This run uses the ASAP7 PDK with modified .lib files. The gates' delay, capacitance and power values were changed, so the results differ from those of the original ASAP7. The other PDK files (.lef, .gds, wire RC) are unchanged.

### src/rtl/seg_scan_ctrl.sv
// Four-digit seven-segment scan controller: slot prescaler, double-buffered
// display registers, dead-time, brightness windowing and leading-zero blanking.
module seg_scan_ctrl #(
  parameter int SLOT_CYCLES = 131072,
  parameter int DEAD_CYCLES = 256
) (
  input  logic        clk,
  input  logic        rst_n,
  input  logic [15:0] value,
  input  logic [3:0]  dp_in,
  input  logic        load,
  output logic        load_ack,
  input  logic [3:0]  brightness,
  input  logic        lz_suppress,
  output logic [3:0]  anode,
  output logic [3:0]  digit,
  output logic        dp,
  output logic        frame_start
);

  localparam int CW   = $clog2(SLOT_CYCLES);
  localparam int EW   = CW + 1;
  localparam int UNIT = (SLOT_CYCLES - DEAD_CYCLES) / 16;

  localparam logic [CW-1:0] CNT_LAST = CW'(SLOT_CYCLES - 1);
  localparam logic [EW-1:0] DEAD_E   = EW'(DEAD_CYCLES);
  localparam logic [EW-1:0] UNIT_E   = EW'(UNIT);

  logic [CW-1:0] cnt;
  logic [1:0]    sel;
  logic [3:0]    bright_q;
  logic [15:0]   stage_value;
  logic [3:0]    stage_dp;
  logic          pending;
  logic [15:0]   active_value;
  logic [3:0]    active_dp;

  logic          slot_end;
  logic          boundary;
  logic          commit;
  logic [EW-1:0] cnt_e;
  logic [EW-1:0] on_end;
  logic          in_window;
  logic          blank;
  logic [3:0]    anode_d;
  logic [3:0]    digit_d;
  logic          dp_d;
  logic          frame_start_d;

  assign slot_end = (cnt == CNT_LAST);
  assign boundary = slot_end && (sel == 2'd3);
  // A load arriving in the boundary cycle itself still makes this frame.
  assign commit   = boundary && (pending || load);

  // NOTE: every signal driven here gets a value before any condition so no latch is inferred.
  always_comb begin
    cnt_e         = {1'b0, cnt};
    on_end        = DEAD_E + UNIT_E * (EW'(bright_q) + EW'(1));
    in_window     = (cnt_e >= DEAD_E) && (cnt_e < on_end);
    // Digit sel and every digit above it are zero; digit 0 always shows.
    blank         = lz_suppress && (sel != 2'd0) &&
                    ((active_value >> {sel, 2'b00}) == 16'd0);
    anode_d       = 4'b1111;
    if (in_window && !blank) anode_d = ~(4'b0001 << sel);
    digit_d       = active_value[{sel, 2'b00} +: 4];
    dp_d          = ~active_dp[sel];
    frame_start_d = (cnt == '0) && (sel == 2'd0);
  end

  // NOTE: sequential state uses non-blocking assignments only, so every register
  // samples the pre-edge values of the others.
  always_ff @(posedge clk) begin
    if (!rst_n) begin
      // NOTE: staging/active buffers are reset because a reset must discard a pending update.
      cnt          <= '0;
      sel          <= 2'd0;
      bright_q     <= 4'd0;
      stage_value  <= 16'd0;
      stage_dp     <= 4'd0;
      pending      <= 1'b0;
      active_value <= 16'd0;
      active_dp    <= 4'd0;
      load_ack     <= 1'b0;
      anode        <= 4'b1111;
      digit        <= 4'd0;
      dp           <= 1'b1;
      frame_start  <= 1'b0;
    end else begin
      cnt <= slot_end ? '0 : cnt + CW'(1);
      if (slot_end) sel <= sel + 2'd1;
      if (cnt == '0) bright_q <= brightness;

      if (load) begin
        stage_value <= value;
        stage_dp    <= dp_in;
      end

      if (commit) begin
        active_value <= load ? value : stage_value;
        active_dp    <= load ? dp_in : stage_dp;
        pending      <= 1'b0;
      end else if (load) begin
        pending <= 1'b1;
      end

      load_ack    <= commit;
      anode       <= anode_d;
      digit       <= digit_d;
      dp          <= dp_d;
      frame_start <= frame_start_d;
    end
  end

endmodule

### config.mk
export PLATFORM = asap7
export DESIGN_NAME = seg_scan_ctrl
export DESIGN_NICKNAME = d
export VERILOG_FILES = /design/src/rtl/seg_scan_ctrl.sv
export SDC_FILE = /design/constraint.sdc
export NUM_CORES = 1
export LEC_CHECK = 0
export BC_NLDM_LIB_FILES = /design/modified/asap7sc7p5t_AO_RVT_FF_nldm_211120.lib /design/modified/asap7sc7p5t_INVBUF_RVT_FF_nldm_220122.lib /design/modified/asap7sc7p5t_OA_RVT_FF_nldm_211120.lib /design/modified/asap7sc7p5t_SIMPLE_RVT_FF_nldm_211120.lib /design/modified/asap7sc7p5t_SEQ_RVT_FF_nldm_220123.lib
export BUFFER_PORTS_ARGS = -buffer_cell BUFx4_ASAP7_75t_R
export CAP_MARGIN = 20
export CORE_MARGIN = 1
export CORE_UTILIZATION = 55
export CORNER = BC
export DETAILED_ROUTE_END_ITERATION = 10
export PLACE_DENSITY = 0.89
export SLEW_MARGIN = 20
export SYNTH_ARGS = -nofsm -noshare
export SYNTH_HDL_FRONTEND = slang
export SYNTH_SLANG_ARGS = --single-unit
### constraint.sdc
# times in ps, capacitances in fF
create_clock -name clk -period 260 [get_ports clk]
set_clock_uncertainty 15 [all_clocks]
set_input_delay 0 -clock clk [delete_from_list [all_inputs] [get_ports clk]]
set_output_delay 0 -clock clk [all_outputs]
set_load 2 [all_outputs]
### asap7_excerpts/config.mk
# From asap7/config.mk (excerpt)
# The design's config.mk overrides what is set with ?=.
export DONT_USE_CELLS          = *x1p*_ASAP7* *xp*_ASAP7*
export DONT_USE_CELLS          += SDF* ICG*
export MIN_ROUTING_LAYER       ?= M2
export MIN_CLK_ROUTING_LAYER   ?= M4
export MAX_ROUTING_LAYER       ?= M7
### asap7_excerpts/tech.lef
# From asap7/lef/asap7_tech_1x_201209.lef (excerpt)
LAYER M1
  TYPE ROUTING ;
  DIRECTION VERTICAL ;
  PITCH 0.036 ;
  WIDTH 0.018 ;
END M1
LAYER M2
  TYPE ROUTING ;
  DIRECTION HORIZONTAL ;
  WIDTH 0.018 ;
  PITCH 0.045 0.036 ;
END M2
LAYER M3
  TYPE ROUTING ;
  DIRECTION VERTICAL ;
  PITCH 0.036 ;
  WIDTH 0.018 ;
END M3
LAYER M4
  TYPE ROUTING ;
  DIRECTION HORIZONTAL ;
  PITCH 0.048 ;
  WIDTH 0.024 ;
END M4
LAYER M5
  TYPE ROUTING ;
  DIRECTION VERTICAL ;
  PITCH 0.048 ;
  WIDTH 0.024 ;
END M5
LAYER M6
  TYPE ROUTING ;
  DIRECTION HORIZONTAL ;
  PITCH 0.064 ;
  WIDTH 0.032 ;
END M6
LAYER M7
  TYPE ROUTING ;
  DIRECTION VERTICAL ;
  PITCH 0.064 ;
  WIDTH 0.032 ;
  TYPE ROUTING ;
  DIRECTION VERTICAL ;
END M7
# From asap7/lef/asap7sc7p5t_28_R_1x_220121a.lef (excerpt)
SITE asap7sc7p5t
  CLASS CORE ;
  SIZE 0.054 BY 0.270 ;
END asap7sc7p5t
### asap7_excerpts/setRC.tcl
# From asap7/setRC.tcl (excerpt)
# Resistance in kohm and capacitance in fF, per um of wire. Final timing uses extracted values instead.
set_layer_rc -layer M2 -resistance 4.62311E-02 -capacitance 1.84542E-01
set_layer_rc -layer M3 -resistance 3.63251E-02 -capacitance 1.53955E-01
set_layer_rc -layer M4 -resistance 2.03083E-02 -capacitance 1.89434E-01
set_layer_rc -layer M5 -resistance 1.93005E-02 -capacitance 1.71593E-01
set_layer_rc -layer M6 -resistance 1.18619E-02 -capacitance 1.76146E-01
set_layer_rc -layer M7 -resistance 1.25311E-02 -capacitance 1.47030E-01
set_wire_rc -signal -resistance 3.23151E-02 -capacitance 1.73323E-01
set_wire_rc -clock -resistance 5.13971E-02 -capacitance 1.44549E-01
### asap7_excerpts/modified/cells.lib
/* modified .lib (not the original values) */
/* An excerpt, not the whole library; the values are the modified ones that the flow read. It holds,
   for a selection of cell families, the type with the most instances after synthesis (run 1). Some
   cells of the worst setup path after layout (run 1) are included. Some of that path's arcs have
   their delay table, with only the index points near the path's slews and loads. The other tables
   are samples, cut to their first index points. All files have the units and conditions of the
   first. Other cells, attributes and tables are omitted. */
/* /design/modified/asap7sc7p5t_AO_RVT_FF_nldm_211120.lib (modified) */
library (asap7sc7p5t_AO_RVT_FF_nldm_211120) {
  delay_model : table_lookup;
  capacitive_load_unit (1,ff);
  leakage_power_unit : "1pW";
  time_unit : "1ps";
  voltage_unit : "1V";
  nom_voltage : 0.77;
  lu_table_template (delay_template_7x7_x1) {
    variable_1 : input_net_transition;
    variable_2 : total_output_net_capacitance;
  }
  cell (AO21x2_ASAP7_75t_R) {
    area : 0.10206;
    leakage_power () {
      value : 152.122;
    }
    pin (Y) {
      direction : output;
      function : "(A1 * A2) + (B)";
      timing () {
        related_pin : "A2";
        timing_sense : positive_unate;
        timing_type : combinational;
        cell_rise (delay_template_7x7_x1) {
          index_1 ("40, 80, 160");
          index_2 ("1.44, 2.88, 5.76");
          values ( \
            "23.6296, 26.2671, 30.8531", \
            "28.6079, 31.3153, 35.905", \
            "34.9278, 37.8761, 42.5864" \
          );
        }
      }
    }
    pin (A1) {
      direction : input;
      capacitance : 0.613439;
    }
    pin (A2) {
      direction : input;
      capacitance : 0.629202;
    }
    pin (B) {
      direction : input;
      capacitance : 0.629453;
    }
  }
}
/* /design/modified/asap7sc7p5t_INVBUF_RVT_FF_nldm_220122.lib (modified) */
library (asap7sc7p5t_INVBUF_RVT_FF_nldm_211120) {
  lu_table_template (delay_template_7x7_x1) {
    variable_1 : input_net_transition;
    variable_2 : total_output_net_capacitance;
  }
  cell (BUFx2_ASAP7_75t_R) {
    area : 0.0729;
    leakage_power () {
      value : 125.249;
    }
    pin (Y) {
      direction : output;
      function : "A";
      timing () {
        related_pin : "A";
        timing_sense : positive_unate;
        timing_type : combinational;
        cell_rise (delay_template_7x7_x1) {
          index_1 ("5, 10, 20");
          index_2 ("1.44, 2.88, 5.76");
          values ( \
            "9.75308, 11.5108, 14.6276", \
            "10.925, 12.6782, 15.797", \
            "13.0019, 14.7442, 17.855" \
          );
        }
      }
    }
    pin (A) {
      direction : input;
      capacitance : 0.669369;
    }
  }
  cell (INVx1_ASAP7_75t_R) {
    area : 0.04374;
    leakage_power () {
      value : 24.7883;
    }
    pin (Y) {
      direction : output;
      function : "!A";
      timing () {
        related_pin : "A";
        timing_sense : negative_unate;
        timing_type : combinational;
        cell_rise (delay_template_7x7_x1) {
          index_1 ("5, 10, 20");
          index_2 ("0.72, 1.44, 2.88");
          values ( \
            "3.7066, 5.11599, 7.87579", \
            "4.76141, 6.31614, 9.0635", \
            "6.25416, 8.31931, 11.5735" \
          );
        }
      }
    }
    pin (A) {
      direction : input;
      capacitance : 0.608507;
    }
  }
}
/* /design/modified/asap7sc7p5t_OA_RVT_FF_nldm_211120.lib (modified) */
library (asap7sc7p5t_OA_RVT_FF_nldm_211120) {
  lu_table_template (delay_template_7x7_x1) {
    variable_1 : input_net_transition;
    variable_2 : total_output_net_capacitance;
  }
  power_lut_template (power_template_7x7_x1) {
    variable_1 : input_transition_time;
    variable_2 : total_output_net_capacitance;
  }
  cell (OA211x2_ASAP7_75t_R) {
    area : 0.11664;
    leakage_power () {
      value : 119.758;
    }
    pin (Y) {
      direction : output;
      function : "(A1 * B * C) + (A2 * B * C)";
      timing () {
        related_pin : "A1";
        timing_sense : positive_unate;
        timing_type : combinational;
        cell_rise (delay_template_7x7_x1) {
          index_1 ("5, 10");
          index_2 ("1.44, 2.88");
          values ( \
            "15.8744, 18.2397", \
            "17.0385, 19.3253" \
          );
        }
      }
      internal_power () {
        related_pin : "C";
        when : "(!A1 * A2 * B)";
        rise_power (power_template_7x7_x1) {
          index_1 ("5, 10, 20");
          index_2 ("1.44, 2.88, 5.76");
          values ( \
            "0.285408, 0.292869, 0.304353", \
            "0.282761, 0.28997, 0.301553", \
            "0.279476, 0.285566, 0.289118" \
          );
        }
      }
    }
    pin (A1) {
      direction : input;
      capacitance : 0.476226;
    }
    pin (A2) {
      direction : input;
      capacitance : 0.501969;
    }
    pin (B) {
      direction : input;
      capacitance : 0.384575;
    }
    pin (C) {
      direction : input;
      capacitance : 0.39359;
    }
  }
}
/* /design/modified/asap7sc7p5t_SIMPLE_RVT_FF_nldm_211120.lib (modified) */
library (asap7sc7p5t_SIMPLE_RVT_FF_nldm_250407) {
  lu_table_template (delay_template_7x7) {
    variable_1 : input_net_transition;
    variable_2 : total_output_net_capacitance;
  }
  power_lut_template (power_template_7x7) {
    variable_1 : input_transition_time;
    variable_2 : total_output_net_capacitance;
  }
  cell (AND3x1_ASAP7_75t_R) {
    area : 0.08748;
    cell_leakage_power : 50.2962;
    leakage_power () {
      value : 50.2962;
    }
    pin (Y) {
      direction : output;
      function : "(A * B * C)";
      timing () {
        related_pin : "A";
        timing_sense : positive_unate;
        timing_type : combinational;
        cell_rise (delay_template_7x7) {
          index_1 ("5, 10, 20");
          index_2 ("0.72, 1.44");
          values ( \
            "14.1103, 16.4036", \
            "15.2352, 17.5157", \
            "17.465, 19.7575" \
          );
        }
      }
    }
    pin (A) {
      direction : input;
      capacitance : 0.601056;
    }
    pin (B) {
      direction : input;
      capacitance : 0.563451;
    }
    pin (C) {
      direction : input;
      capacitance : 0.593784;
    }
  }
  cell (NAND2x1_ASAP7_75t_R) {
    area : 0.08748;
    cell_leakage_power : 85.4367;
    leakage_power () {
      value : 85.4367;
    }
    pin (Y) {
      direction : output;
      function : "(!A) + (!B)";
      timing () {
        related_pin : "A";
        timing_sense : negative_unate;
        timing_type : combinational;
        cell_rise (delay_template_7x7) {
          index_1 ("5, 10");
          index_2 ("0.72, 1.44, 2.88");
          values ( \
            "7.13454, 8.97662, 12.5574", \
            "8.64246, 10.4955, 14.1007" \
          );
        }
      }
      internal_power () {
        related_pin : "B";
        rise_power (power_template_7x7) {
          index_1 ("5, 10, 20");
          index_2 ("0.72, 1.44");
          values ( \
            "0.378128, 0.413417", \
            "0.344875, 0.375492", \
            "0.333119, 0.351435" \
          );
        }
      }
    }
    pin (A) {
      direction : input;
      capacitance : 1.11135;
    }
    pin (B) {
      direction : input;
      capacitance : 1.11297;
    }
  }
  cell (NOR2x1_ASAP7_75t_R) {
    area : 0.08748;
    cell_leakage_power : 69.2681;
    leakage_power () {
      value : 69.2681;
    }
    pin (Y) {
      direction : output;
      function : "(!A * !B)";
      timing () {
        related_pin : "B";
        timing_sense : negative_unate;
        timing_type : combinational;
        cell_rise (delay_template_7x7) {
          index_1 ("10, 20, 40");
          index_2 ("11.52, 23.04");
          values ( \
            "22.3434, 40.891", \
            "24.3524, 42.9206", \
            "28.423, 46.9573" \
          );
        }
      }
    }
    pin (A) {
      direction : input;
      capacitance : 1.28554;
    }
    pin (B) {
      direction : input;
      capacitance : 1.30294;
    }
  }
  cell (OR3x1_ASAP7_75t_R) {
    area : 0.08748;
    cell_leakage_power : 76.447;
    leakage_power () {
      value : 76.447;
    }
    pin (Y) {
      direction : output;
      function : "(A) + (B) + (C)";
    }
    pin (A) {
      direction : input;
      capacitance : 0.738675;
    }
    pin (B) {
      direction : input;
      capacitance : 0.692901;
    }
    pin (C) {
      direction : input;
      capacitance : 0.730283;
    }
  }
  cell (OR3x2_ASAP7_75t_R) {
    area : 0.10206;
    pin (Y) {
      direction : output;
      function : "(A) + (B) + (C)";
      timing () {
        related_pin : "A";
        timing_sense : positive_unate;
        timing_type : combinational;
        cell_fall (delay_template_7x7) {
          index_1 ("20, 40");
          index_2 ("2.88, 5.76, 11.52");
          values ( \
            "25.5524, 29.6131, 36.4275", \
            "30.3116, 34.385, 41.2024" \
          );
        }
      }
    }
    pin (A) {
      direction : input;
      capacitance : 0.739665;
    }
    pin (B) {
      direction : input;
      capacitance : 0.692841;
    }
    pin (C) {
      direction : input;
      capacitance : 0.727051;
    }
  }
  cell (OR4x2_ASAP7_75t_R) {
    area : 0.11664;
    pin (Y) {
      direction : output;
      function : "(A) + (B) + (C) + (D)";
      timing () {
        related_pin : "C";
        timing_sense : positive_unate;
        timing_type : combinational;
        cell_fall (delay_template_7x7) {
          index_1 ("10, 20");
          index_2 ("11.52, 23.04");
          values ( \
            "42.2725, 55.0305", \
            "43.7608, 56.5059" \
          );
        }
      }
    }
    pin (A) {
      direction : input;
      capacitance : 0.742357;
    }
    pin (B) {
      direction : input;
      capacitance : 0.693786;
    }
    pin (C) {
      direction : input;
      capacitance : 0.691202;
    }
    pin (D) {
      direction : input;
      capacitance : 0.711578;
    }
  }
  cell (OR5x2_ASAP7_75t_R) {
    area : 0.13122;
    pin (Y) {
      direction : output;
      function : "(A) + (B) + (C) + (D) + (E)";
      timing () {
        related_pin : "A";
        timing_sense : positive_unate;
        timing_type : combinational;
        cell_fall (delay_template_7x7) {
          index_1 ("20, 40, 80");
          index_2 ("2.88, 5.76");
          values ( \
            "33.6982, 38.6271", \
            "38.344, 43.2603", \
            "46.1346, 51.1023" \
          );
        }
      }
    }
    pin (A) {
      direction : input;
      capacitance : 0.641007;
    }
    pin (B) {
      direction : input;
      capacitance : 0.590474;
    }
    pin (C) {
      direction : input;
      capacitance : 0.588226;
    }
    pin (D) {
      direction : input;
      capacitance : 0.588086;
    }
    pin (E) {
      direction : input;
      capacitance : 0.635515;
    }
  }
  cell (XOR2x2_ASAP7_75t_R) {
    area : 0.16038;
    cell_leakage_power : 205.036;
    leakage_power () {
      value : 205.036;
    }
    pin (Y) {
      direction : output;
      function : "(A * !B) + (!A * B)";
      timing () {
        related_pin : "A";
        timing_sense : non_unate;
        timing_type : combinational;
        cell_rise (delay_template_7x7) {
          index_1 ("5, 10, 20");
          index_2 ("1.44, 2.88, 5.76");
          values ( \
            "14.0825, 15.6586, 18.3416", \
            "14.9771, 16.5557, 19.2381", \
            "16.5328, 18.1127, 20.7968" \
          );
        }
      }
    }
    pin (A) {
      direction : input;
      capacitance : 1.0257;
    }
    pin (B) {
      direction : input;
      capacitance : 1.11419;
    }
  }
}
/* /design/modified/asap7sc7p5t_SEQ_RVT_FF_nldm_220123.lib (modified) */
library (asap7sc7p5t_SEQ_RVT_FF_nldm_220123) {
  lu_table_template (delay_template_7x7) {
    variable_1 : input_net_transition;
    variable_2 : total_output_net_capacitance;
  }
  power_lut_template (passive_power_template_7x1) {
    variable_1 : input_transition_time;
  }
  cell (DFFHQNx1_ASAP7_75t_R) {
    area : 0.2916;
    leakage_power () {
      value : 229.061;
    }
    pin (QN) {
      direction : output;
      function : "IQN";
      timing () {
        related_pin : "CLK";
        timing_sense : non_unate;
        timing_type : rising_edge;
        cell_fall (delay_template_7x7) {
          index_1 ("20, 40");
          index_2 ("2.88, 5.76, 11.52");
          values ( \
            "30.2312, 36.0801, 45.8436", \
            "32.8184, 38.6671, 48.4237" \
          );
        }
      }
    }
    pin (CLK) {
      direction : input;
      capacitance : 0.595091;
      internal_power () {
        when : "(!D * !QN)";
        fall_power (passive_power_template_7x1) {
          index_1 ("5, 10, 20");
          values ( \
            "1.33579, 1.325, 1.31541" \
          );
        }
      }
    }
    pin (D) {
      direction : input;
      capacitance : 0.708339;
    }
    ff (IQN,IQNN) {
      clocked_on : "CLK";
      next_state : "!D";
    }
  }
}
The following results are with the modified .lib, not the original.
* Word-level counts from Yosys, hierarchy flattened
Cells that the tools add are included.
Word-level totals: output and inout port bits 11, memories 0, register bits 75, bits in latches 0, bits in writable memories 0, ROM bits 0
Cells by class: divide/modulo/power cells 0, $mul 1, multiplexer cells 4, $add $sub $neg 4, order comparisons 3, shift operators 3, equality and inequality tests 2, reduce and logical (&&, ||, !) cells 16, bitwise gates (word level) 3
Operator list (number):
- adder 9 x 18 -> 18 bit, first input constant | 1
- < comparator 17 x 18 -> 1 bit | 1
- adder 17 x 1 -> 17 bit, second input constant | 1
- == test 17 bit, second input constant | 1
- >= comparator 17 x 9 -> 1 bit, second input constant | 1
- logical NOT 17 bit | 1
- logical NOT 16 bit | 1
- two-way mux 16 bit | 1
- variable part select 16 x 5 -> 4 bit | 1
- >> shifter 16 x 4 -> 16 bit | 1
- multiplier 9 x 5 -> 14 bit, first input constant | 1
- logical AND 1 bit | 7
- adder 4 x 1 -> 5 bit, second input constant | 1
- two-way mux 4 bit | 1
- inverter 4 bit | 1
- OR reduction 2 bit | 2
- left shift 1 x 2 -> 4 bit, first input constant | 1
- < comparator 2 x 3 -> 1 bit, second input constant | 1
- adder 2 x 1 -> 2 bit, second input constant | 1
- binary-select mux 1 bit (select 2 bit) | 1
- == test 2 bit, second input constant | 1
- logical NOT 2 bit | 1
- inverter 1 bit | 2
- AND reduction 2 bit | 1
- 4 further kinds | 4

* Logic depth before layout (Yosys ltp)
Gate-level depths: netlist (run 1).
word-level depth 7, depth in mapped cells 6

* Least setup slack after synthesis (run 1)
No wires, ideal clock.
path kind register to register, start point reg cnt[0], end point reg active_dp[3], setup slack 61.9 ps, arrival 178.2 ps, cell stages (with the launch flop) 7, cell sequence DFFHQNx1 > OR5x2 > OR3x2 > OR4x2 > BUFx6f > OA211x2 > AO21x2
On the way: longest elaborated chain between the ends 3
Ends and longest elaborated chain:
- start, declared | line 29 | logic [CW-1:0] cnt;
- start signal, assigned | line 89 | cnt <= slot_end ? '0 : cnt + CW'(1);
- == test 17 bit | line 50 | assign slot_end = (cnt == CNT_LAST);
- logical AND 1 bit | line 51 | assign boundary = slot_end && (sel == 2'd3);
- logical AND 1 bit | line 53 | assign commit = boundary && (pending || load);
- end signal, assigned | line 100 | active_dp <= load ? dp_in : stage_dp;
- end, declared | line 36 | logic [3:0] active_dp;
No other way between the ends. A chain may end at the register's enable or synchronous reset.

* Final worst setup path (run 1)
start point reg cnt[0], end point reg active_value[2]
On the way: longest elaborated chain between the ends 3
Ends and longest elaborated chain:
- == test 17 bit | line 50
- logical AND 1 bit | line 51
- logical AND 1 bit | line 53
- end signal, assigned | line 99 | active_value <= load ? value : stage_value;
- end, declared | line 35 | logic [15:0] active_value;
No other way between the ends.

* The excerpt's cells in the synthesized netlist (run 1)
Instances and area:
- DFFHQNx1 | number 75, area 21.870 um2
- OA211x2 | number 54, area 6.299 um2
- INVx1 | number 42, area 1.837 um2
- BUFx2 | number 39, area 2.843 um2
- NAND2x1 | number 37, area 3.237 um2
- AO21x2 | number 20, area 2.041 um2
- AND3x1 | number 18, area 1.575 um2
- OR3x1 | number 6, area 0.525 um2
- NOR2x1 | number 5, area 0.437 um2
- XOR2x2 | number 4, area 0.642 um2
- OR4x2 | number 2, area 0.233 um2
- OR5x2 | number 1, area 0.131 um2
- OR3x2 | number 1, area 0.102 um2
- other types (20) | number 73, area 8.879 um2
- total | number 377, area 50.651 um2

* Cell delays on the worst setup path of the routed design (run 1)
With extracted wires. A load is pins plus wire; the timer also models wire resistance, so a delay can differ from the table's value at that load.
Launch: path kind register to register, launch clock arrival 38.9 ps
Arc by arc:
- DFFHQNx1 | pins CLK -> QN, transitions rise -> fall, wire delay to the input 0.0 ps, input slew 25.7 ps, fanout 6, output load 5.18 fF, cell delay 35.5 ps
- OR5x2 | pins A -> Y, transitions fall -> fall, wire delay to the input 0.2 ps, input slew 24.5 ps, fanout 6, output load 5.29 fF, cell delay 38.6 ps
- OR3x2 | pins A -> Y, transitions fall -> fall, wire delay to the input 0.4 ps, input slew 21.7 ps, fanout 6, output load 5.17 fF, cell delay 28.9 ps
- OR4x2 | pins C -> Y, transitions fall -> fall, wire delay to the input 0.5 ps, input slew 18.0 ps, fanout 17, output load 12.89 fF, cell delay 43.3 ps
- NOR2x1 | pins B -> Y, transitions fall -> rise, wire delay to the input 3.0 ps, input slew 39.1 ps, fanout 20, output load 15.63 fF, cell delay 32.2 ps
- AO21x2 | pins A2 -> Y, transitions rise -> rise, wire delay to the input 5.7 ps, input slew 66.9 ps, fanout 1, output load 0.76 fF, cell delay 25.7 ps
End of the path: arrival 253.1 ps, data required time 278.9 ps, setup slack 25.8 ps

The following results are with the modified .lib, not the original.
==> results.toml, run 1 <==
[status]
status = "completed"

[cts]
cts_buffers = 9
cts_tree = "built"
postCtsSetupBuffers = 0
clock-sinks = 75
cts_buffer_depth = 2
cts_resized = 0
clk_latency_ps = 41
clkTransAtPathRegs_ps = 28
htree_levels = 3
ctsRootBufferMaster = "BUFx2"

[placed_design]
place_area_um2 = 53.6
routabilityCongestion = 0.548
post-dp-hpwl_um = 549
port_buffers = 38

[drt]
avgRoutedWirePerCell_um = 1.72
first_pass_iters = 4
dr.first_iter.drc_count = 131
via_count = 3886
drtAntennaViolNets = 0
drc = 0
wirelength_um = 991
viasPerCell = 6.73

[min_path]
min_path_type = "primary input to flip-flop"
hold_depth = 6
worst_hold_startpoint = "brightness[0]"

[worst_setup_path]
rr_worst_depth = 5
crit_path_end_kind = "flip-flop"
path_class = "flip-flop to flip-flop"
startpoint_type = "flip-flop"
required_ps = 279
slowest_delay_ps = 43
critPathArrivalTime_ps = 253
path_depth = 5
cp_slowest_cell = "OR4x2"
path_cells = "OR5x2, OR3x2, OR4x2, NOR2x1, AO21x2"
crit_buf_inv = 0
cp-startpoint = "cnt[0]"
crit_fanout = 20
r2r-start = "cnt[0]"
path_delay_family = "simple AND/OR/NAND/NOR gates"

[power]
peakVddDrop_v = 0.00576
power-per-cell-area_nw_per_um2 = 20500
p_int_mw = 1.06
p_leak_nw = 54.0
swShare_pct = 20.0
p_clk_share_pct = 26.6
p_total_mw = 1.32
power_frac_seq_pct = 62.9
p_comb_share_pct = 10.5
switchingPower_mw = 0.264

[layout]
fill_cells = 368
seqCellArea_um2 = 21.9
design_area_um2 = 64.7
final_layout_size_suffix_gt1_share_pct = 56.4
multi_input_area_um2 = 23.6
antennaDiodeCount = 0
final_nets = 530
syn_to_final_growth_pct = 27.7

[synthesis]
synth_top_area_share_pct = 43.2
syn_nets = 405
yosysTopAreaCell = "DFFHQNx1"
synth.distinct_cells = 33
synthFlopType = "DFFHQNx1"
async_flop_share_pct = 0
synth_warnings = 1
netlist_top_cells_area = "DFFHQNx1 (43%), OA211x2 (12%), NAND2x1 (6.4%), BUFx2 (5.6%), AO21x2 (4.0%)"
yosysMostFrequentCell = "DFFHQNx1"
ys_seq_area_share_pct = 43.2
avgSynthCellArea_um2 = 0.134
syn_area_um2 = 50.7
synthCells = 377
ys_seq_elements = 75
synthTopCellsByCount = "DFFHQNx1 (75), OA211x2 (54), INVx1 (42)"

[floorplanning]
coreArea_um2 = 90.3
fp.dieH_um = 11.6
initial_core_util_pct = 56.1
num_io_pins = 39
die_width_um = 11.6
die-area_um2 = 134
rows = 35

[timing]
worst_pin_slew_ps = 67.1
period_share_pct = 90.1
final-setup-viol-count = 0
fmax_mhz = 4270
holdWs_ps = 0.821
finalHoldViolCount = 0
min_period_ps = 234
setup-tns-final_ps = 0
rsz0062_at_grt = "false"
timing.slew.headroom_pct = 79.0
drv_slew = 0

[grt]
grt_max_degree = 48
grt_pass1_vias = 3532
grt_pass1_wl_mm = 1.59
grt.total_usage_pct = 9.06
overflow = 0

[job]
maxCapViolCount = 0
==> sequential cells by signal, summed over array words and instances, names as in the netlist <==
register,count
load_ack,1
anode,4
sel,2
dp,1
pending,1
bright_q,4
active_dp,4
frame_start,1
cnt,17
stage_value,16
stage_dp,4
active_value,16
digit,4
==> worst paths after layout <==
| path | to | slack (ps) |
|---|---|---|
| setup / recovery | active_value[2] | 26 |
| hold reg to reg | pending | 20 |
| hold / removal | bright_q[0] | 0.8 |
| setup reg to reg | active_value[2] | 26 |
==> worst register-to-register path: stages (launching register included) <==
cell      delay [ps]
DFFHQNx1          36
OR5x2             39
OR3x2             29
OR4x2             44
NOR2x1            35
AO21x2            31
==> area by class of cell <==
type	instances	share of cell area (%)
clock buffer	10	1.51
clock inverter	6	2.62
inverter	42	2.84
multi-input combinational	217	36.6
sequential	75	33.8
tap	70	3.16
timing repair buffer	157	19.5
==> cell families after synthesis <==
family | after synthesis | share of synthesized area [%]
AO/OA/AOI/OAI | 110 | 26.1
XOR/XNOR | 6 | 1.90
buffers and inverters | 85 | 10.2
flip-flops | 75 | 43.2
AND/OR/NAND/NOR | 101 | 18.7
==> power groups by stage <==
stage          combinational (mW)  clock (mW)  sequential (mW)
2_1_floorplan              0.0742           0            0.859
3_3_place_gp               0.0811           0            0.862
3_5_place_dp               0.0822           0            0.862
4_1_cts                     0.131       0.351            0.831
5_1_grt                     0.144       0.365            0.833
6_report                    0.139       0.352            0.832
==> repair_timing <==
action | CTS | global route
endpoints found under the setup margin | 0 | 0
hold endpoints to repair | 72 | 14
hold buffers | 101 | 14
==> metal layers <==
metal  vias up  wire length (um)  track usage [%]  share of wire (%)
M7           -                 0                0                  0
M4          31                92             2.63                9.3
M3         244               514             18.9                 52
M5           2                24             2.60                2.4
M6           0                 0                0                  0
M1        1546                 -                -                  -
M2        2063               360             19.9                 36
==> metrics by stage <==
step                utilization, %  setup slack, ps  cells
floorplan                        -             61.9    377
global route                  71.6             22.4    577
finish                        71.6             25.8    577
CTS                           70.5             30.6    563
detailed placement            59.4             31.6    446
global placement              59.4             36.8    446
==> layout by cell type (no fill, tap or decap), types with 2 or more instances in the layout <==
cell	Yosys	layout
AOI21x1	4	4
NAND2x1	37	37
OR3x1	6	6
OA211x2	54	54
XNOR2x2	2	2
AND4x1	3	3
NOR2x1	5	5
CKINVDCx8	0	3
AO211x2	7	7
DFFHQNx1	75	75
AO21x2	20	20
BUFx4	0	38
OA21x2	3	3
AO21x1	9	9
AND5x1	6	6
OR4x2	2	2
OAI21x1	8	8
AND3x1	18	18
OR2x4	2	2
AND2x2	9	9
CKINVDCx5p33	0	2
AO221x1	2	2
XOR2x2	4	4
INVx1	42	42
BUFx3	2	4
OR4x1	2	2
BUFx2	39	124
OR3x4	4	4
OR2x2	4	4
No activity file was read; power rests on OpenSTA's default activity.
==> run 2: changes to the inputs <==
BUFFER_PORTS_ARGS = default   (was -buffer_cell BUFx4_ASAP7_75t_R)
CORE_UTILIZATION = 35   (was 55)
CTS_BUF_LIST = BUFx2_ASAP7_75t_R BUFx4_ASAP7_75t_R BUFx8_ASAP7_75t_R   (was default)
DONT_BUFFER_PORTS = 1   (was default)
PLACE_DENSITY = 0.63   (was 0.89)
The following results are with the modified .lib, not the original.
==> run 2 against run 1 <==
  * Routed wire length down 6.2%
  * Die area up 46%
  * Power fell by 0.59%
  * Via count fell by 3.4%
  * Design area shrank 1.6%
  * Combinational power is essentially flat
  * Largest power group unchanged
==> results.toml, run 2 (synthesized netlist as in run 1, its figures left out) <==
[status]
status = "completed"

[layout]
largest_reg_flops = 17
final_layout_size_suffix_gt1_share_pct = 56.4
reg.largest.list = "cnt x17, active_value x16, stage_value x16"
final_cell_mix = "BUFx2 (153), DFFHQNx1 (75), OA211x2 (54)"
regMostFlops = "cnt"
final_nets = 530
antennaDiodeCount = 0
final_util_pct = 44.7
syn_to_final_growth_pct = 25.6
final_common_cell = "BUFx2"

[timing]
rsz0062_at_grt = "false"
drv_slew = 0
worst_pin_slew_ps = 107
timing.slew.headroom_pct = 66.6
period_share_pct = 86.9
setup-tns-final_ps = 0
final-setup-viol-count = 0
finalHoldViolCount = 0
min_period_ps = 226
fmax_mhz = 4430

[placed_design]
routabilityCongestion = 0.520
post-dp-hpwl_um = 595
port_buffers = 0

[cts]
ctsRootBufferMaster = "BUFx4"
clk_latency_ps = 38
cts_buffer_depth = 2
clkTransAtPathRegs_ps = 17
cts_tree = "built"
clock-sinks = 75
cts_resized = 0
htree_levels = 3
cts_buffers = 9

[drt]
first_pass_iters = 2
drtAntennaViolNets = 0
via_count = 3752
wirelength_um = 930
dr.first_iter.drc_count = 94
viasPerCell = 6.31
drc = 0
avgRoutedWirePerCell_um = 1.56

[floorplanning]
num_io_pins = 39
fp.dieH_um = 14.0
die-area_um2 = 197
initial_core_util_pct = 35.6
coreArea_um2 = 142
rows = 44
die_width_um = 14.0

[worst_setup_path]
crit_path_end_kind = "flip-flop"
startpoint_type = "flip-flop"
path_class = "flip-flop to flip-flop"
critPathArrivalTime_ps = 246
crit_fanout = 21
required_ps = 280

[grt]
grt_pass1_wl_mm = 1.52
grt.total_usage_pct = 5.96
grt_max_degree = 66
overflow = 0
grt_pass1_vias = 3338

[min_path]
min_path_type = "primary input to flip-flop"

[power]
p_leak_nw = 51.4
power-per-cell-area_nw_per_um2 = 20700
peakVddDrop_v = 0.00430

[job]
maxCapViolCount = 0
-- run 2: cell types whose count changed in the layout (fill, tap and decap cells not counted), sizes merged --
cell	previous run	this run
CKINVDC	5	3
INV	43	46
BUF	167	166
-- run 2: per-layer routing --
| layer | vias to the layer above | wire length (um) | GRT usage (%) |
|---|---|---|---|
| M1 | 1546 | - | - |
| M2 | 2051 | 402 | 13.8 |
| M3 | 125 | 441 | 11.0 |
| M4 | 30 | 55 | 1.87 |
| M5 | 0 | 31 | 2.53 |
| M6 | 0 | 0 | 0 |
| M7 | - | 0 | 0 |
-- run 2: path summary, 6_finish.rpt --
check	to	from	slack, ps	depth (start not counted)
worst min register to register	pending	pending	16	1
worst max register to register	active_dp[1]	cnt[0]	34	6
worst max-delay path	active_dp[1]	cnt[0]	34	6
worst min-delay path	stage_value[12]	value[12]	1	6
-- run 2: final cells by class --
class	count	area [um2]
clock buffers	9	0.919
clock inverters	7	1.30
multi-input cells	217	23.6
repair buffers	157	11.5
inverters	42	1.84
flip-flops and latches	75	21.9
well taps	88	2.57
fillers	721	78.8
-- run 2: critical path: stages, from the launching register on --
cell and delay [ps]:
DFFHQNx1 34, OR5x2 39, OR3x2 28, OR4x2 39
BUFx3 21, OA211x2 23, AO21x2 19
-- run 2: what timing repair did --
item	in CTS	in global routing
setup buffers	0	0
hold endpoints to repair	74	24
hold buffers	101	52
-- run 2: where the power goes --
part | switching, mW | internal (mW) | leakage (nW)
registers | 0.0129 | 0.822 | 18.3
clock network | 0.194 | 0.144 | 1.45
logic | 0.0448 | 0.0972 | 31.7
total | 0.252 | 1.06 | 51.4
-- run 2: per-stage QoR --
stage	hold WS [ps]	worst slack, ps	power (mW)	cell area, um2	std cells
detailed placement	-8.37	36.0	0.920	50.3	426
finish	1.12	34.0	1.31	63.6	595
floorplan	-7.23	61.9	0.933	50.7	377
global route	0.395	31.0	1.34	63.6	595
global placement	-9.52	38.8	0.919	50.3	426
CTS	-27.6	37.8	1.29	59.8	543
==> run 3: changes to the inputs <==
CORE_UTILIZATION = 55   (was 35)
PLACE_DENSITY = 0.85   (was 0.63)
SETUP_SLACK_MARGIN = 50.0   (was default)
The following results are with the modified .lib, not the original.
==> run 3 against run 2 <==
  * Die area shrank 32%
  * Non-clock buffer count is 8 higher
  * Sequential share of layout area up 0.18 points
  * Combinational power up 6%
  * Critical endpoint is now active_value[3]
==> results.toml, run 3 (synthesized netlist as in run 1, its figures left out) <==
[status]
status = "completed"

[worst_setup_path]
critPathArrivalTime_ps = 233
startpoint_type = "flip-flop"
crit_path_end_kind = "flip-flop"
slowest_delay_ps = 38
crit_fanout = 13
r2r-start = "cnt[0]"
cp-startpoint = "cnt[0]"
cp_slowest_cell = "OR5x2"
path_delay_family = "simple AND/OR/NAND/NOR gates"
path_cells = "OR5x2, OR3x2, OR4x2, BUFx3, OA211x2, AO21x2"
path_class = "flip-flop to flip-flop"
required_ps = 283
crit_buf_inv = 1

[layout]
final_util_pct = 70.1
final_layout_size_suffix_gt1_share_pct = 57.6
multi_input_area_um2 = 23.8
syn_to_final_growth_pct = 25.0
fill_cells = 373
regMostFlops = "cnt"
largest_reg_flops = 17
seqCellArea_um2 = 21.9
antennaDiodeCount = 0
reg.largest.list = "cnt x17, active_value x16, stage_value x16"
final_nets = 539
final_cell_mix = "BUFx2 (163), DFFHQNx1 (74), OA211x2 (54)"
final_common_cell = "BUFx2"
final_cell_count_no_fill = 586

[drt]
via_count = 3938
drtAntennaViolNets = 0
avgRoutedWirePerCell_um = 1.79
dr.first_iter.drc_count = 142
drc = 0
viasPerCell = 6.72
first_pass_iters = 6
wirelength_mm = 1.05

[timing]
final-setup-viol-count = 0
holdWs_ps = 0.605
finalHoldViolCount = 0
min_period_ps = 210
rsz0062_at_grt = "false"
drv_slew = 0
setup-tns-final_ps = 0
fmax_mhz = 4770
timing.slew.headroom_pct = 62.3
period_share_pct = 80.7
worst_pin_slew_ps = 121

[grt]
overflow = 0
grt_pass1_wl_mm = 1.50
grt_pass1_vias = 3332
grt.total_usage_pct = 8.55
grt_max_degree = 66

[floorplanning]
die_width_um = 11.6
initial_core_util_pct = 56.1
num_io_pins = 39
fp.dieH_um = 11.6
coreArea_um2 = 90.3
rows = 35
die-area_um2 = 134

[min_path]
min_path_type = "primary input to flip-flop"
worst_hold_startpoint = "rst_n"

[cts]
clkTransAtPathRegs_ps = 25
cts_buffer_depth = 2
cts_tree = "built"
cts_buffers = 9
clock-sinks = 75
clk_latency_ps = 39
ctsRootBufferMaster = "BUFx2"
htree_levels = 3

[power]
p_total_mw = 1.25
p_leak_nw = 52.7
power-per-cell-area_nw_per_um2 = 19800
peakVddDrop_v = 0.00722

[placed_design]
dp_cells = 407
routabilityCongestion = 0.589
port_buffers = 0
post-dp-hpwl_um = 541

[job]
maxCapViolCount = 0
==> run 3: cell types whose count changed in the layout (fill, tap and decap cells not counted), sizes merged <==
cell and change:
BUF +8, NOR2 +1, CKINVDC -2, INV +2
==> run 3: worst paths after layout <==
kind         slack, ps         endpoint  depth (start not counted)
min reg2reg         19          pending                          1
max reg2reg         50  active_value[3]                          6
min                0.6         load_ack                          3
max                 50  active_value[3]                          6
==> run 3: cell type report <==
class	instances	share of cell area, %
sequential	75	34.6
multi-input combinational	218	37.6
clock inverter	7	1.31
tap	70	3.22
timing repair buffer	165	19.3
clock buffer	9	1.04
inverter	42	2.90
==> run 3: power by group <==
group	internal (mW)	switching [mW]
sequential	0.818	0.0133
clock	0.0860	0.187
combinational	0.101	0.0488
==> run 3: repair_timing <==
| item | 4_1_cts | 5_1_grt |
|---|---|---|
| cloned | 0 | 1 |
| pin swaps | 1 | 1 |
| resized for setup | 2 | 1 |
| setup buffers | 2 | 6 |
| hold buffers | 101 | 53 |
| endpoints found under the setup margin | 28 | 20 |
| hold endpoints to repair | 75 | 23 |
==> run 3: per-layer routing <==
| layer | global-route usage (%) | routed length [um] |
|---|---|---|
| M2 | 19.0 | 374 |
| M3 | 17.3 | 541 |
| M4 | 3.13 | 103 |
| M5 | 2.27 | 27 |
| M6 | 0 | 0 |
| M7 | 0 | 0 |
==> run 3: per-stage QoR <==
| step | cell area, um2 | worst slack, ps |
|---|---|---|
| 2_1_floorplan | 50.7 | 61.9 |
| 3_3_place_gp | 49.6 | 34.4 |
| 3_5_place_dp | 49.6 | 30.1 |
| 4_1_cts | 58.8 | 49.3 |
| 5_1_grt | 63.3 | 48.4 |
| 6_report | 63.3 | 50.1 |
==> run 3: worst min-delay path, delay by kind of cell <==
kind / cells / cell delay (ps)
buf+inv: 2 / 39
simple gates: 1 / 20
